`config.mk`:
```
export PLATFORM = asap7
export DESIGN_NAME = sysid_ext_flat
export DESIGN_NICKNAME = d
export VERILOG_FILES = /design/src/rtl/sysid_ext_pkg.sv /design/src/rtl/sysid_ext_if.sv /design/src/rtl/sysid_uptime_counter.sv /design/src/rtl/sysid_ext.sv /design/src/flat_wrapper.sv
export SDC_FILE = /design/constraint.sdc
export NUM_CORES = 1
export LEC_CHECK = 0
export CORE_UTILIZATION = 50
export CORNER = WC
export DETAILED_ROUTE_END_ITERATION = 8
export DONT_BUFFER_PORTS = 1
export PLACE_DENSITY = 0.69
export SLEW_MARGIN = 20
export SYNTH_ARGS = -nofsm -noshare
export SYNTH_HDL_FRONTEND = slang
export SYNTH_HIERARCHICAL = 1
export SYNTH_MINIMUM_KEEP_SIZE = 0
export SYNTH_SLANG_ARGS = --single-unit
```
`constraint.sdc`:
```
# times in ps, capacitances in fF
create_clock -name clock -period 830 [get_ports clock]
set_input_delay 83 -clock clock [delete_from_list [all_inputs] [get_ports clock]]
set_output_delay 83 -clock clock [all_outputs]
set_load 10 [all_outputs]
```
`src/rtl/sysid_ext_pkg.sv`:
```
// sysid_ext_pkg: shared constants for the system-ID / uptime peripheral.
//   - word addresses of the eight-entry register map
//   - CTRL register bit positions (RUN, CLEAR, OVF)
//   - helper that assembles the CTRL readback word
package sysid_ext_pkg;

  localparam logic [2:0] ADDR_ID        = 3'd0;
  localparam logic [2:0] ADDR_TIMESTAMP = 3'd1;
  localparam logic [2:0] ADDR_UPTIME_LO = 3'd2;
  localparam logic [2:0] ADDR_UPTIME_HI = 3'd3;
  localparam logic [2:0] ADDR_CTRL      = 3'd4;
  localparam logic [2:0] ADDR_TICK_DIV  = 3'd5;
  localparam logic [2:0] ADDR_SCRATCH0  = 3'd6;
  localparam logic [2:0] ADDR_SCRATCH1  = 3'd7;

  localparam int CTRL_RUN   = 0;
  localparam int CTRL_CLEAR = 1;
  localparam int CTRL_OVF   = 2;

  // CLEAR is self-clearing, so it always reads back as 0.
  function automatic logic [31:0] ctrl_word(input logic run, input logic ovf);
    return {29'd0, ovf, 1'b0, run};
  endfunction

endpackage

```
`src/rtl/sysid_ext_if.sv`:
```
// sysid_ext_if: Avalon-MM style register bus for sysid_ext.
//   address/read/write/writedata : master -> slave
//   readdata/readdatavalid       : slave -> master (one-cycle read latency)
interface sysid_ext_if;
  logic [2:0]  address;
  logic        read;
  logic        write;
  logic [31:0] writedata;
  logic [31:0] readdata;
  logic        readdatavalid;

  modport master (
    output address, read, write, writedata,
    input  readdata, readdatavalid
  );

  modport slave (
    input  address, read, write, writedata,
    output readdata, readdatavalid
  );
endinterface

```
`src/rtl/sysid_uptime_counter.sv`:
```
// sysid_uptime_counter: prescaled free-running uptime counter.
//   clock, reset : system clock, async active-high reset
//   run          : prescaler/uptime advance enable
//   clear        : zero prescaler and uptime on this edge (tick still reported)
//   uptime       : current uptime count
//   tick         : registered pulse, high in the cycle the new uptime is visible
//   wrap         : combinational, high when this edge rolls uptime from all-ones
module sysid_uptime_counter
  import sysid_ext_pkg::*;
#(
  parameter int TICK_DIV     = 1000,
  parameter int UPTIME_WIDTH = 48
) (
  input  logic                    clock,
  input  logic                    reset,
  input  logic                    run,
  input  logic                    clear,
  output logic [UPTIME_WIDTH-1:0] uptime,
  output logic                    tick,
  output logic                    wrap
);

  localparam int             PW         = (TICK_DIV > 1) ? $clog2(TICK_DIV) : 1;
  localparam logic [PW-1:0]  PRESC_LAST = PW'(TICK_DIV - 1);

  logic [PW-1:0]           presc_r;
  logic [PW-1:0]           presc_nxt_s;
  logic [UPTIME_WIDTH-1:0] uptime_r;
  logic [UPTIME_WIDTH-1:0] uptime_nxt_s;
  logic                    tick_r;
  logic                    term_s;

  // Next-state for prescaler and uptime; clear overrides the increment.
  always_comb begin
    term_s       = run && (presc_r == PRESC_LAST);
    wrap         = term_s && (uptime_r == {UPTIME_WIDTH{1'b1}});
    presc_nxt_s  = presc_r;
    uptime_nxt_s = uptime_r;
    if (clear) begin
      presc_nxt_s  = {PW{1'b0}};
      uptime_nxt_s = {UPTIME_WIDTH{1'b0}};
    end else if (term_s) begin
      presc_nxt_s  = {PW{1'b0}};
      uptime_nxt_s = uptime_r + UPTIME_WIDTH'(1);
    end else if (run) begin
      presc_nxt_s  = presc_r + PW'(1);
    end else begin
      presc_nxt_s  = presc_r;
    end
  end

  // Counter state; tick is registered alongside the incremented uptime.
  always_ff @(posedge clock or posedge reset) begin
    if (reset) begin
      presc_r  <= {PW{1'b0}};
      uptime_r <= {UPTIME_WIDTH{1'b0}};
      tick_r   <= 1'b0;
    end else begin
      presc_r  <= presc_nxt_s;
      uptime_r <= uptime_nxt_s;
      tick_r   <= term_s;
    end
  end

  assign uptime = uptime_r;
  assign tick   = tick_r;

endmodule

```
`src/rtl/sysid_ext.sv`:
```
// sysid_ext: system ID, build timestamp and uptime peripheral.
//   clock, reset : system clock, async active-high reset
//   bus          : register bus slave (8 words, registered read data)
//   tick         : one-cycle pulse on every uptime increment
// Reading UPTIME_LO snapshots the upper uptime bits into a shadow that
// UPTIME_HI returns, so a LO-then-HI read pair is coherent.
module sysid_ext
  import sysid_ext_pkg::*;
#(
  parameter logic [31:0] SYSTEM_ID    = 32'h0000_0000,
  parameter logic [31:0] TIMESTAMP    = 32'h0000_0000,
  parameter int          TICK_DIV     = 1000,
  parameter int          UPTIME_WIDTH = 48
) (
  input  logic        clock,
  input  logic        reset,
  sysid_ext_if.slave  bus,
  output logic        tick
);

  localparam int HI_W = UPTIME_WIDTH - 32;

  logic                    run_r;
  logic                    ovf_r;
  logic [HI_W-1:0]         shadow_r;
  logic [31:0]             scratch0_r;
  logic [31:0]             scratch1_r;
  logic [31:0]             readdata_r;
  logic                    readdatavalid_r;
  logic                    ctrl_wr_s;
  logic                    clear_s;
  logic                    wrap_s;
  logic [UPTIME_WIDTH-1:0] uptime_s;
  logic [31:0]             rd_mux_s;

  sysid_uptime_counter #(
    .TICK_DIV     (TICK_DIV),
    .UPTIME_WIDTH (UPTIME_WIDTH)
  ) u_counter (
    .clock  (clock),
    .reset  (reset),
    .run    (run_r),
    .clear  (clear_s),
    .uptime (uptime_s),
    .tick   (tick),
    .wrap   (wrap_s)
  );

  // Write decode for CTRL and the CLEAR strobe.
  always_comb begin
    ctrl_wr_s = bus.write && (bus.address == ADDR_CTRL);
    clear_s   = ctrl_wr_s && bus.writedata[CTRL_CLEAR];
  end

  // Read data multiplexer (pre-write values, so read+write returns old data).
  always_comb begin
    rd_mux_s = 32'h0000_0000;
    case (bus.address)
      ADDR_ID:        rd_mux_s = SYSTEM_ID;
      ADDR_TIMESTAMP: rd_mux_s = TIMESTAMP;
      ADDR_UPTIME_LO: rd_mux_s = uptime_s[31:0];
      ADDR_UPTIME_HI: rd_mux_s = 32'(shadow_r);
      ADDR_CTRL:      rd_mux_s = ctrl_word(run_r, ovf_r);
      ADDR_TICK_DIV:  rd_mux_s = 32'(TICK_DIV);
      ADDR_SCRATCH0:  rd_mux_s = scratch0_r;
      ADDR_SCRATCH1:  rd_mux_s = scratch1_r;
      default:        rd_mux_s = 32'h0000_0000;
    endcase
  end

  // CTRL, shadow and scratch registers.
  always_ff @(posedge clock or posedge reset) begin
    if (reset) begin
      run_r      <= 1'b1;
      ovf_r      <= 1'b0;
      shadow_r   <= {HI_W{1'b0}};
      scratch0_r <= 32'h0000_0000;
      scratch1_r <= 32'h0000_0000;
    end else begin
      if (ctrl_wr_s) begin
        run_r <= bus.writedata[CTRL_RUN];
      end
      // A wrap on the same edge as the W1C keeps OVF set.
      if (wrap_s) begin
        ovf_r <= 1'b1;
      end else if (ctrl_wr_s && bus.writedata[CTRL_OVF]) begin
        ovf_r <= 1'b0;
      end
      if (clear_s) begin
        shadow_r <= {HI_W{1'b0}};
      end else if (bus.read && (bus.address == ADDR_UPTIME_LO)) begin
        shadow_r <= uptime_s[UPTIME_WIDTH-1:32];
      end
      if (bus.write && (bus.address == ADDR_SCRATCH0)) begin
        scratch0_r <= bus.writedata;
      end
      if (bus.write && (bus.address == ADDR_SCRATCH1)) begin
        scratch1_r <= bus.writedata;
      end
    end
  end

  // Read pipeline register; readdata holds between reads.
  always_ff @(posedge clock or posedge reset) begin
    if (reset) begin
      readdata_r      <= 32'h0000_0000;
      readdatavalid_r <= 1'b0;
    end else begin
      readdatavalid_r <= bus.read;
      if (bus.read) begin
        readdata_r <= rd_mux_s;
      end
    end
  end

  assign bus.readdata      = readdata_r;
  assign bus.readdatavalid = readdatavalid_r;

endmodule
```
`src/flat_wrapper.sv`:
```
// flat-port wrapper written by rule: the top's interface ports become plain ports
module sysid_ext_flat import sysid_ext_pkg::*;
#(
  parameter logic [31:0] SYSTEM_ID    = 32'h0000_0000,
  parameter logic [31:0] TIMESTAMP    = 32'h0000_0000,
  parameter int          TICK_DIV     = 1000,
  parameter int          UPTIME_WIDTH = 48
)
  (clock, reset, tick, bus_address, bus_read, bus_write, bus_writedata, bus_readdata, bus_readdatavalid);
  sysid_ext_if bus_i ();
  input  logic clock;
  input  logic reset;
  output logic tick;
  input wire logic [$bits(bus_i.address)-1:0] bus_address;
  input wire logic [$bits(bus_i.read)-1:0] bus_read;
  input wire logic [$bits(bus_i.write)-1:0] bus_write;
  input wire logic [$bits(bus_i.writedata)-1:0] bus_writedata;
  output wire logic [$bits(bus_i.readdata)-1:0] bus_readdata;
  output wire logic [$bits(bus_i.readdatavalid)-1:0] bus_readdatavalid;
  assign bus_i.address = bus_address;
  assign bus_i.read = bus_read;
  assign bus_i.write = bus_write;
  assign bus_i.writedata = bus_writedata;
  assign bus_readdata = bus_i.readdata;
  assign bus_readdatavalid = bus_i.readdatavalid;
  sysid_ext #(.SYSTEM_ID(SYSTEM_ID), .TIMESTAMP(TIMESTAMP), .TICK_DIV(TICK_DIV), .UPTIME_WIDTH(UPTIME_WIDTH)) u_core (.clock(clock), .reset(reset), .bus(bus_i), .tick(tick));
endmodule
```
Yosys cells after proc, flatten, opt, wreduce, memory -nomap -nowiden

Cells that the tools add are included.

Logic and storage cells: 45
Bits of input ports: 39
Register bits after elaboration: 174

Reduce and logical (&&, ||, !) cells: 14
Add/subtract/negate cells: 2
Muxes and demuxes: 10
Equal/unequal tests: 9

Operators by type and width:

| kind                    | count |
|---|---|
| $pmux W32 S7            | 1 |
| $mux W48                | 2 |
| $add A48 B1 Y48 const B | 1 |
| $eq A48 B48 Y1 const B  | 1 |
| $mux W16                | 2 |
| $mux W10                | 3 |
| $eq A3 B3 Y1 const B    | 4 |
| $add A10 B1 Y10 const B | 1 |
| $eq A10 B10 Y1 const B  | 1 |
| $logic_and A1 B1 Y1     | 8 |
| $eq A3 B2 Y1 const B    | 2 |
| $reduce_bool A2 Y1      | 3 |
| $eq A3 B1 Y1 const B    | 1 |
| $logic_not A3 Y1        | 1 |
| $reduce_bool A3 Y1      | 1 |
| $mux W1                 | 2 |
| $reduce_or A2 Y1        | 1 |

Logic depth before layout (Yosys ltp)

Gate-level depths: netlist of the first run.

Depth after elaboration: 5
Depth in mapped cells: 13
Depth with buffers taken out: 10

Hierarchy

Netlist of the first run, hierarchy kept.

Modules (own cells, without submodules):

| module               | times used | seq. area each (µm²) | cells each | area an instance (µm²) |
|---|---|---|---|---|
| sysid_ext            | 1          | 43.594               | 582        | 87.582 |
| sysid_uptime_counter | 1          | 22.366               | 360        | 49.528 |

Worst setup path before layout of the first run

Ideal clock, no wire load.

Path type: input-to-reg
Start point: input port bus_address[1]
End point: register u_core.u_counter.presc_r[9]
Data arrival time: 570.9 ps
Stages on the path: 13
Path slack: 223.6 ps
Required time: 794.4 ps
Path buffers: 3
Library setup time: 35.6 ps
Cells stage by stage: BUFx6f INVx4 AND4x2 NAND2x2 BUFx4f INVx1 BUFx4f NOR2x1 OR4x1 OR2x2 OR4x1 NAND2x1 AND3x1

Word-level cells in the longest chain between the ends: 4
Elaborated cells on any way between the ends: 5
Those cells by class: eq/ne: 1; mux: 1; reduce/logical: 3

RTL lines:

| item                                                            | line                       | text |
|---|---|---|
| from (decl)                                                     | flat_wrapper.sv:14         | `input wire logic [$bits(bus_i.address)-1:0] bus_address;` |
| $eq A3 B3 Y1 *                                                  | sysid_ext.sv:51            | `ctrl_wr_s = bus.write && (bus.address == ADDR_CTRL);` |
| $logic_and A1 B1 Y1 *                                           | sysid_ext.sv:51            |  |
| $logic_and A1 B1 Y1 *                                           | sysid_ext.sv:52            | `clear_s = ctrl_wr_s && bus.writedata[CTRL_CLEAR];` |
| via u_core.clear_s                                              | sysid_ext.sv:31            | `logic clear_s;` |
| $reduce_bool A3 Y1 (no line) / $mux W10 (equally long branches) | -                          |  |
| to (signal assigned)                                            | sysid_uptime_counter.sv:55 | `presc_r <= {PW{1'b0}};` |
| to (signal assigned)                                            | sysid_uptime_counter.sv:59 | `presc_r <= presc_nxt_s;` |
| to (decl)                                                       | sysid_uptime_counter.sv:26 | `logic [PW-1:0] presc_r;` |

The timed path passes the listed nets; every way through them passes the cells marked *.
A chain may end at the register's enable or synchronous reset.

Final worst setup path of the first run

Start point: register u_core.run_r
End point: register u_core.u_counter.uptime_r[46] (netlist: u_core/u_counter/uptime[46])

Word-level cells in the longest chain between the ends: 2

RTL lines:

| item                         | line                       | text |
|---|---|---|
| from (decl)                  | sysid_ext.sv:23            | `logic run_r;` |
| from (signal assigned)       | sysid_ext.sv:81            | `run_r <= bus.writedata[CTRL_RUN];` |
| $logic_and A1 B1 Y1          | sysid_uptime_counter.sv:35 | `term_s = run && (presc_r == PRESC_LAST);` |
| $reduce_bool A2 Y1 (no line) | -                          |  |
| to (signal assigned)         | sysid_uptime_counter.sv:56 | `uptime_r <= {UPTIME_WIDTH{1'b0}};` |
| to (signal assigned)         | sysid_uptime_counter.sv:60 | `uptime_r <= uptime_nxt_s;` |
| to (decl)                    | sysid_uptime_counter.sv:28 | `logic [UPTIME_WIDTH-1:0] uptime_r;` |

No other way between the ends.

==> insert_results.sql, run 1 <==
INSERT INTO impl_metrics (metric_group, metric, value, unit) VALUES
('clock_network', 'h-tree-depth', '4', ''),
('cells_and_area', 'drive_gt1_frac', '0.305', ''),
('cells_and_area', 'diodes', '0', ''),
('detailed_routing', 'route.antenna.remaining_nets', '0', ''),
('detailed_routing', 'drt-pass1-iter-count', '4', ''),
('clock_network', 'clk_latency', '129', 'ps'),
('sta', 'tightestPinTransition', '215', 'ps'),
('floorplanning', 'io_pins', '73', ''),
('detailed_routing', 'remaining_drc_errors', '0', ''),
('clock_network', 'cts.sink_count', '174', ''),
('synth', 'netlist-cell-type-count', '41', ''),
('critical_path', 'timing.critical_path.fanout_max', '19', ''),
('clock_network', 'cts-root-buf', 'BUFx4_ASAP7_75t_R', ''),
('sta', 'achievable-frequency', '1670', 'MHz'),
('synth', 'yosysSeqAreaShare', '0.481', ''),
('critical_path', 'worst_path_max_delay_cell', 'OR5x1_ASAP7_75t_R', ''),
('pwr', 'leakage', '1410', 'nW'),
('placed_design', 'gp_congestion', '0.581', ''),
('sta', 'hold_viol_final', '0', ''),
('run', 'cap_viol_max_count', '0', ''),
('outcome', 'run_status', 'completed', ''),
('cells_and_area', 'design.final.nets', '1212', ''),
('clock_network', 'cts_setup_buffers', '0', ''),
('synth', 'synth.area.top_cells', 'DFFASRHQNx1_ASAP7_75t_R, NAND2x1_ASAP7_75t_R, OA21x2_ASAP7_75t_R', ''),
('clock_network', 'clock_tree_from_tritoncts', 'built', ''),
('synth', 'syn_inst', '942', ''),
('placed_design', 'dpl-instance-area', '142', 'sq um'),
('synth', 'synth_top_cell_by_area', 'DFFASRHQNx1_ASAP7_75t_R', ''),
('pwr', 'totalPowerFinal', '0.512', 'mW'),
('clock_network', 'cts.reportedPaths.clkPinSlew', '27', 'ps'),
('sta', 'post-route-min-period', '598', 'ps'),
('clock_network', 'cts_buffer_depth', '2', ''),
('grt', 'number_of_global_route_vias_before_repair', '8432', ''),
('synth', 'synth.ff_latch_count', '174', ''),
('sta', 'setup_viol_count_final', '0', ''),
('detailed_routing', 'drt_iter0_markers', '246', ''),
('sta', 'slew_headroom', '0.329', ''),
('critical_path', 'cp-end-kind', 'flop', ''),
('placed_design', 'numPortBuffers', '0', ''),
('hold_path', 'hold_path.class', 'primary input to flop', ''),
('cells_and_area', 'synth_to_final_area_change', '13.9', '%'),
('detailed_routing', 'route.vias.total', '9516', ''),
('synth', 'post-synth-top-area-fraction', '0.481', ''),
('placed_design', 'hpwlAfterDp', '1.94', 'mm'),
('critical_path', 'worst_path_largest_cell_delay', '102', 'ps'),
('sta', 'period_utilization', '0.720', ''),
('clock_network', 'cts_hold_buffers', '107', ''),
('sta', 'timing_max_transition_violations_final', '0', ''),
('sta', 'timing.setup.tns', '0', 'ps'),
('sta', 'timing.clock.skew', '10.2', 'ps'),
('floorplanning', 'fp.dieH', '18.6', 'microns'),
('critical_path', 'critical_path.startpoint', 'u_core/run_r', ''),
('hold_path', 'hold_wc_startpoint', 'bus_address[2]', ''),
('detailed_routing', 'drt-vias-per-instance', '7.28', ''),
('grt', 'grt_start_max_net_pins', '67', ''),
('synth', 'post_synth_instance_area', '137', 'sq um'),
('synth', 'ys_dominant_reg_cell', 'DFFASRHQNx1_ASAP7_75t_R', ''),
('sta', 'grt_setup_unrepaired', 'false', ''),
('floorplanning', 'start_util', '0.504', ''),
('cells_and_area', 'post-route-cell-area', '156', 'sq um'),
('critical_path', 'worst-endpoint-required', '946', 'ps'),
('floorplanning', 'core-area', '272', 'sq um'),
('floorplanning', 'num_rows', '61', ''),
('grt', 'grt_usage', '0.100', ''),
('synth', 'synth.yosys.warnings', '34', ''),
('cells_and_area', 'fillerInstances', '1359', ''),
('synth', 'syn-mean-instance-area', '0.146', 'sq um'),
('placed_design', 'post-place-ws', '151', 'ps'),
('pwr', 'power-per-cell-area', '3280', 'nW/um^2'),
('grt', 'grt_first_pass_wirelength', '4.45', 'mm'),
('detailed_routing', 'detail_route.wl_per_cell', '2.13', 'microns');
power by group:
group	leakage (nW)	total, mW	internal [mW]	switching (mW)
Sequential	407	0.222	0.195	0.0267
Clock	98.5	0.161	0.0788	0.0824
Combinational	905	0.129	0.0635	0.0642
final timing paths:
kind	endpoint	slack, ps	cells past startpoint
max in group asynchronous	u_core/run_r	587	4
worst min register to register	u_core/bus.readdata[13]	82	1
worst max register to register	u_core/u_counter/uptime[46]	232	7
worst min-delay path	u_core/bus.readdata[26]	9	3
min in group asynchronous	u_core/scratch0_r[17]	17	3
worst max-delay path	u_core/u_counter/uptime[46]	232	7
flip-flops by register name, indices dropped and copies added, names as in the netlist, 10 cells and up:
name                      count
u_core/u_counter/uptime      48
u_core/bus.readdata          32
u_core/scratch0_r            32
u_core/scratch1_r            32
u_core/shadow_r              16
u_core/u_counter/presc_r     10
cell usage in the layout, fill, tap and decap left out, drive strengths merged, types with 5 or more instances in the layout:
| cell | instances |
|---|---|
| OA21 | 91 |
| OR5 | 11 |
| OR3 | 43 |
| OAI21 | 18 |
| OAI22 | 25 |
| AND4 | 5 |
| AOI21 | 7 |
| AND3 | 29 |
| XNOR2 | 14 |
| CKINVDC | 6 |
| NAND2 | 131 |
| AOI211 | 5 |
| DFFASRHQN | 174 |
| OR2 | 22 |
| INV | 111 |
| TIEHI | 174 |
| OR4 | 31 |
| OA211 | 39 |
| NOR2 | 30 |
| AO21 | 47 |
| AND2 | 27 |
| BUF | 135 |
logic make-up (layout without fill, tap and decap cells):
kind of cell	Yosys count	after routing	share of synthesized area
AO/OA/AOI/OAI	236	236	0.190
XOR/XNOR	15	15	0.0175
buffers and inverters	180	252	0.0862
flip-flops	174	174	0.481
other	2	174	0.000638
AND/OR/NAND/NOR	335	335	0.225
per-layer routing:
layer,up-vias,routed length (microns),global-route usage
M7,-,0,0
M6,0,0,0
M5,0,51,0.0202
M4,55,335,0.0244
M3,670,1360,0.194
M2,5348,1040,0.257
M1,3443,-,-
Yosys cell counts, drive strengths merged, types with 7 or more instances:
library cell	number
DFFASRHQN	174
NAND2	131
INV	103
OA21	91
BUF	77
AO21	47
OR3	43
OA211	39
OR4	31
NOR2	30
AND3	29
AND2	27
OAI22	25
OR2	22
OAI21	18
XNOR2	14
OR5	11
AOI21	7
stage by stage:
stage	utilization	std cells
2_1_floorplan	-	1114
3_3_place_gp	0.521	1167
3_5_place_dp	0.521	1167
4_1_cts	0.573	1306
5_1_grt	0.574	1308
6_report	0.574	1308
critical path, delay by kind of cell (launching register included):
family,cells,cell delay (ps)
and+or+nand+nor,3,270
AOI/OAI and AO/OA,2,124
DFF,1,97
buffers and inverters,2,92
cell type report:
class                      instances  area, sq um  area share
timing repair buffer             117         8.76      0.0561
tie                              174         7.61      0.0488
inverter                         103         4.68      0.0300
multi-input combinational        586         59.2       0.379
sequential                       174         66.0       0.423
clock buffer                      18         3.54      0.0227
clock inverter                    14         2.76      0.0177
tap                              122         3.56      0.0228
(Power assumes the default switching activity.)
==> inputs of run 2 (changes only) <==
Settings changed: PLACE_DENSITY 0.69 to 0.71.
Clock period 830 ps to 550 ps, I/O delays scaled along.
==> insert_results.sql, run 2 (synthesized netlist as in run 1, its figures left out) <==
INSERT INTO impl_metrics (metric_group, metric, value, unit) VALUES
('placed_design', 'gp_congestion', '0.597', ''),
('grt', 'grt_usage', '0.107', ''),
('detailed_routing', 'remaining_drc_errors', '0', ''),
('floorplanning', 'core-area', '272', 'sq um'),
('sta', 'timing.clock.skew', '9.74', 'ps'),
('sta', 'post-route-min-period', '534', 'ps'),
('clock_network', 'cts-root-buf', 'BUFx4_ASAP7_75t_R', ''),
('critical_path', 'worst_setup_path_start_kind', 'flop', ''),
('clock_network', 'cts_inserted_buffers', '17', ''),
('critical_path', 'critical_path.startpoint', 'u_core/run_r', ''),
('grt', 'grt_remaining_overflow', '0', ''),
('cells_and_area', 'diodes', '0', ''),
('sta', 'timing_max_transition_violations_final', '0', ''),
('floorplanning', 'start_util', '0.504', ''),
('sta', 'achievable-frequency', '1870', 'MHz'),
('cells_and_area', 'fillerInstances', '1363', ''),
('detailed_routing', 'routed-wl-m4', '369', 'microns'),
('clock_network', 'cts_buffer_depth', '2', ''),
('critical_path', 'cp-end-kind', 'flop', ''),
('critical_path', 'timing_worst_setup_path_type', 'flop to flop', ''),
('clock_network', 'clock_tree_from_tritoncts', 'built', ''),
('detailed_routing', 'final_wirelength', '2.97', 'mm'),
('critical_path', 'worst_ep_arrival_time', '649', 'ps'),
('detailed_routing', 'drt_iter0_markers', '349', ''),
('cells_and_area', 'drive_gt1_frac', '0.353', ''),
('placed_design', 'hpwlAfterDp', '1.99', 'mm'),
('sta', 'grt_setup_unrepaired', 'false', ''),
('cells_and_area', 'final_common_cell', 'BUFx2_ASAP7_75t_R', ''),
('sta', 'period_utilization', '0.970', ''),
('sta', 'slew_headroom', '0.275', ''),
('critical_path', 'timing.critical_path.fanout_max', '9', ''),
('grt', 'grt_start_max_net_pins', '65', ''),
('hold_path', 'hold_path.class', 'primary input to flop', ''),
('critical_path', 'rrSetupSlack', '16', 'ps'),
('placed_design', 'post-place-ws', '20.8', 'ps'),
('sta', 'tightestPinTransition', '232', 'ps'),
('floorplanning', 'fp.dieH', '18.6', 'microns'),
('detailed_routing', 'route.antenna.remaining_nets', '0', ''),
('pwr', 'power-per-cell-area', '4880', 'nW/um^2'),
('detailed_routing', 'dr_wl_m3', '1.49', 'mm'),
('clock_network', 'cts.sink_count', '174', ''),
('sta', 'setup_viol_count_final', '0', ''),
('detailed_routing', 'drt-m2-wl', '1.04', 'mm'),
('clock_network', 'clk_latency', '129', 'ps'),
('pwr', 'peakVddDrop', '3.53', 'mV'),
('detailed_routing', 'detail_route.wl_per_cell', '2.13', 'microns'),
('detailed_routing', 'drt-pass1-iter-count', '4', ''),
('placed_design', 'numPortBuffers', '0', ''),
('clock_network', 'h-tree-depth', '4', ''),
('critical_path', 'worst-endpoint-required', '666', 'ps'),
('floorplanning', 'design.die.area', '344', 'sq um'),
('critical_path', 'r2r.worst_path.cells', '7', ''),
('run', 'cap_viol_max_count', '0', ''),
('cells_and_area', 'multi_input_combinational_cell_area', '59.4', 'sq um'),
('sta', 'timing.setup.tns', '0', 'ps'),
('cells_and_area', 'synth_to_final_area_change', '18.0', '%'),
('cells_and_area', 'fin_util', '0.594', ''),
('floorplanning', 'dieWidth', '18.6', 'microns'),
('critical_path', 'r2r-start', 'u_core/run_r', ''),
('cells_and_area', 'layout.area.seq', '66.0', 'sq um'),
('floorplanning', 'io_pins', '73', ''),
('outcome', 'run_status', 'completed', ''),
('critical_path', 'worst_r2r_endpoint', 'u_core/u_counter/uptime[46]', ''),
('pwr', 'leakage', '1520', 'nW'),
('cells_and_area', 'largest_register_ff_count', '48', ''),
('detailed_routing', 'route.vias.total', '9970', ''),
('grt', 'grt_first_pass_wirelength', '4.75', 'mm'),
('sta', 'hold_viol_final', '0', ''),
('clock_network', 'cts.reportedPaths.clkPinSlew', '27', 'ps'),
('sta', 'setup_ws', '16.4', 'ps'),
('cells_and_area', 'design.final.nets', '1296', ''),
('cells_and_area', 'layout.cells.most_common_list', 'BUFx2_ASAP7_75t_R, DFFASRHQNx1_ASAP7_75t_R, TIEHIx1_ASAP7_75t_R', ''),
('detailed_routing', 'drt-vias-per-instance', '7.16', ''),
('grt', 'number_of_global_route_vias_before_repair', '9116', ''),
('floorplanning', 'num_rows', '61', ''),
('critical_path', 'worst_setup_path_endpoint', 'u_core/u_counter/uptime[46]', '');
-- run 2: changes by cell type in the layout (fill, tap and decap cells not counted) --
cell / before / now
BUFx2_ASAP7_75t_R: 113 / 194
CKINVDCx5p33_ASAP7_75t_R: 5 / 1
BUFx10_ASAP7_75t_R: 16 / 19
BUFx5_ASAP7_75t_R: 1 / 3
INVx5_ASAP7_75t_R: 1 / 3
BUFx3_ASAP7_75t_R: 1 / 0
BUFx6f_ASAP7_75t_R: 1 / 2
CKINVDCx6p67_ASAP7_75t_R: 1 / 0
INVx1_ASAP7_75t_R: 97 / 96
INVx2_ASAP7_75t_R: 2 / 3
INVx6_ASAP7_75t_R: 4 / 5
NOR3x1_ASAP7_75t_R: 3 / 2
NOR3x2_ASAP7_75t_R: 0 / 1
-- run 2: routing by layer --
| layer | global-route usage | vias to the layer above | share of wire |
|---|---|---|---|
| M4 | 0.0261 | 75 | 0.12 |
| M2 | 0.260 | 5536 | 0.35 |
| M1 | - | 3610 | - |
| M6 | 0 | 0 | 0 |
| M7 | 0 | - | 0 |
| M5 | 0.0270 | 0 | 0.026 |
| M3 | 0.216 | 749 | 0.50 |
-- run 2: area by class of cell --
type / instances / area share
timing repair buffer: 201 / 0.0936
tie: 174 / 0.0471
sequential: 174 / 0.408
clock inverter: 12 / 0.00883
tap: 122 / 0.0220
clock buffer: 20 / 0.0246
inverter: 103 / 0.0291
multi-input combinational: 586 / 0.367
-- run 2: power by group --
part	internal, mW	leakage [nW]	switching (mW)
logic	0.105	1010	0.107
clock network	0.129	103	0.118
registers	0.295	407	0.0344
-- run 2: how the worst min path moves through the flow --
stage / from / end / slack, ps / cells past startpoint
detailed placement: bus_read / u_core/bus.readdatavalid / 40 / 0
CTS: bus_address[1] / u_core/bus.readdata[6] / 1 / 3
global route: bus_address[2] / u_core/bus.readdata[3] / 3 / 4
finish: bus_write / u_core/run_r / 10 / 3
global placement: bus_read / u_core/bus.readdatavalid / 40 / 0
floorplan: bus_read / u_core/bus.readdatavalid / 36 / 0
-- run 2: repair_timing --
action,in CTS,in global routing
setup buffers,0,2
hold endpoints to repair,199,2
setup endpoints to repair,0,2
hold buffers,146,3
-- run 2: metrics by stage --
step                hold slack, ps  area, sq um  power [mW]  instances
global route                  3.21          162       0.812       1392
floorplan                     36.1          145       0.513       1114
finish                        10.4          162       0.789       1392
global placement              40.2          145       0.515       1209
CTS                           1.11          161       0.788       1387
detailed placement            40.2          145       0.517       1209
-- run 2: worst max-delay path, stage by stage, from the launching register on --
cell and delay [ps]:
DFFASRHQNx1_ASAP7_75t_R 100, INVx1_ASAP7_75t_R 38, INVx1_ASAP7_75t_R 24, OR5x1_ASAP7_75t_R 92, OA21x2_ASAP7_75t_R 63, OR5x1_ASAP7_75t_R 91
OR4x1_ASAP7_75t_R 72, AO21x2_ASAP7_75t_R 42
==> inputs of run 3 (changes only) <==
--- a/constraint.sdc
+++ b/constraint.sdc
@@ -3,3 +3,3 @@
 set_input_delay 55 -clock clock [delete_from_list [all_inputs] [get_ports clock]]
 set_output_delay 55 -clock clock [all_outputs]
-set_load 10 [all_outputs]
+set_load 0.5 [all_outputs]
==> insert_results.sql, run 3 (synthesized netlist as in run 1, its figures left out) <==
INSERT INTO impl_metrics (metric_group, metric, value, unit) VALUES
('pwr', 'power-per-cell-area', '4650', 'nW/um^2'),
('sta', 'timing.setup.tns', '0', 'ps'),
('critical_path', 'timing.critical_path.fanout_max', '9', ''),
('clock_network', 'clock_tree_from_tritoncts', 'built', ''),
('cells_and_area', 'largest_register_ff_count', '48', ''),
('floorplanning', 'fp.dieH', '18.6', 'microns'),
('cells_and_area', 'post-route-cell-area', '162', 'sq um'),
('floorplanning', 'start_util', '0.504', ''),
('floorplanning', 'io_pins', '73', ''),
('detailed_routing', 'drt-pass1-iter-count', '4', ''),
('sta', 'timing.clock.skew', '10.6', 'ps'),
('placed_design', 'dpl-instance-area', '145', 'sq um'),
('cells_and_area', 'layout.cells.most_common_list', 'BUFx2_ASAP7_75t_R, DFFASRHQNx1_ASAP7_75t_R, TIEHIx1_ASAP7_75t_R', ''),
('placed_design', 'hpwlAfterDp', '1.98', 'mm'),
('detailed_routing', 'drt-vias-per-instance', '7.24', ''),
('critical_path', 'cp-end-kind', 'flop', ''),
('outcome', 'run_status', 'completed', ''),
('hold_path', 'hold_path.class', 'primary input to flop', ''),
('critical_path', 'worst_path_largest_cell_delay', '97', 'ps'),
('sta', 'achievable-frequency', '1890', 'MHz'),
('placed_design', 'numPortBuffers', '0', ''),
('critical_path', 'rrSetupSlack', '20', 'ps'),
('cells_and_area', 'diodes', '0', ''),
('detailed_routing', 'drt_iter0_markers', '283', ''),
('placed_design', 'gp_congestion', '0.597', ''),
('detailed_routing', 'route.antenna.remaining_nets', '0', ''),
('grt', 'grt_usage', '0.106', ''),
('detailed_routing', 'detail_route.wl_per_cell', '2.11', 'microns'),
('sta', 'slew_headroom', '0.278', ''),
('sta', 'period_utilization', '0.963', ''),
('cells_and_area', 'synth_to_final_area_change', '17.8', '%'),
('sta', 'tightestPinTransition', '231', 'ps'),
('run', 'cap_viol_max_count', '0', ''),
('sta', 'timing_max_transition_violations_final', '0', ''),
('pwr', 'leakage', '1510', 'nW'),
('cells_and_area', 'fillerInstances', '1330', ''),
('pwr', 'totalPowerFinal', '0.751', 'mW'),
('clock_network', 'cts_inserted_buffers', '17', ''),
('detailed_routing', 'route.vias.total', '10100', ''),
('detailed_routing', 'final_wirelength', '2.94', 'mm'),
('clock_network', 'cts.sink_count', '174', ''),
('clock_network', 'h-tree-depth', '4', ''),
('sta', 'post-route-min-period', '530', 'ps'),
('cells_and_area', 'final_common_cell', 'BUFx2_ASAP7_75t_R', ''),
('grt', 'grt_start_max_net_pins', '65', ''),
('sta', 'setup_viol_count_final', '0', ''),
('floorplanning', 'num_rows', '61', ''),
('cells_and_area', 'design.final.nets', '1297', ''),
('grt', 'grt_first_pass_wirelength', '4.69', 'mm'),
('floorplanning', 'dieWidth', '18.6', 'microns'),
('clock_network', 'cts.reportedPaths.clkPinSlew', '29', 'ps'),
('critical_path', 'worst-endpoint-required', '643', 'ps'),
('sta', 'hold_viol_final', '0', ''),
('critical_path', 'cp_cell_sequence', 'OR3x1 -> OR5x1 -> OA21x2 -> BUFx2 -> OR3x1 -> XNOR2x2 -> AND2x2', ''),
('critical_path', 'worst_path_most_repeated_cell', 'OR3x1_ASAP7_75t_R', ''),
('critical_path', 'worst_ep_arrival_time', '623', 'ps'),
('clock_network', 'cts_buffer_depth', '2', ''),
('sta', 'grt_setup_unrepaired', 'false', ''),
('critical_path', 'worst_setup_path_start_kind', 'flop', ''),
('floorplanning', 'core-area', '272', 'sq um'),
('clock_network', 'clk_latency', '128', 'ps'),
('detailed_routing', 'remaining_drc_errors', '0', ''),
('floorplanning', 'design.die.area', '344', 'sq um'),
('grt', 'number_of_global_route_vias_before_repair', '8968', ''),
('cells_and_area', 'drive_gt1_frac', '0.354', ''),
('critical_path', 'timing_worst_setup_path_type', 'flop to flop', ''),
('clock_network', 'cts-root-buf', 'BUFx4_ASAP7_75t_R', ''),
('critical_path', 'worst_path_max_delay_cell', 'DFFASRHQNx1_ASAP7_75t_R', ''),
('grt', 'grt_remaining_overflow', '0', ''),
('pwr', 'peakVddDrop', '3.41', 'mV');
-- run 3: timing repair --
| item | 4_1_cts | 5_1_grt |
|---|---|---|
| endpoints found under the setup margin | 0 | 3 |
| setup buffers | 0 | 2 |
| hold endpoints to repair | 198 | 3 |
| hold buffers | 147 | 3 |
-- run 3: routing by layer --
metal	track usage	routed length [microns]
M2	0.254	1040
M3	0.213	1460
M4	0.0291	377
M5	0.0235	66
M6	0	0
M7	0	0
-- run 3: power breakdown --
group	total (mW)	internal, mW	switching, mW
clock	0.234	0.117	0.117
combinational	0.187	0.105	0.0817
sequential	0.330	0.295	0.0345
total	0.751	0.516	0.233
-- run 3: cell type report --
| class | instances | area, sq um | area share |
|---|---|---|---|
| Tie cell | 174 | 7.61 | 0.0471 |
| Clock inverter | 14 | 1.56 | 0.00966 |
| Timing Repair Buffer | 202 | 15.2 | 0.0941 |
| Tap cell | 122 | 3.56 | 0.0220 |
| Clock buffer | 18 | 3.54 | 0.0219 |
| Inverter | 103 | 4.72 | 0.0292 |
| Multi-Input combinational cell | 586 | 59.4 | 0.368 |
| Sequential cell | 174 | 66.0 | 0.408 |
-- run 3: final timing paths --
check                                       startpoint                          end  cells after the start
max in group asynchronous                        reset  u_core/u_counter/uptime[34]                      4
hold / removal                          bus_address[1]       u_core/bus.readdata[6]                      3
min in group asynchronous                        reset  u_core/u_counter/uptime[20]                      3
setup reg to reg           u_core/u_counter/presc_r[2]  u_core/u_counter/uptime[35]                      7
hold reg to reg                 u_core/bus.readdata[9]       u_core/bus.readdata[9]                      1
setup / recovery           u_core/u_counter/presc_r[2]  u_core/u_counter/uptime[35]                      7
-- run 3: worst max-delay path, delay by kind of cell, from the launching register on --
| family | cells | cell delay (ps) |
|---|---|---|
| and+or+nand+nor | 4 | 235 |
| DFF | 1 | 97 |
| AOI/OAI and AO/OA | 1 | 63 |
| buffers and inverters | 1 | 51 |
| xor gates and xnor gates | 1 | 47 |
-- run 3: through the flow --
step / cells / hold slack [ps] / worst slack, ps / utilization
final: 1393 / 8.88 / 20.2 / 0.594
after global routing: 1393 / 0.609 / 7.43 / 0.594
after CTS: 1388 / 0.503 / 11.8 / 0.592
after detailed placement: 1209 / 40.2 / 22.4 / 0.533
after global placement: 1209 / 40.3 / 35.1 / 0.533
after floorplan: 1114 / 36.1 / 0.807 / -
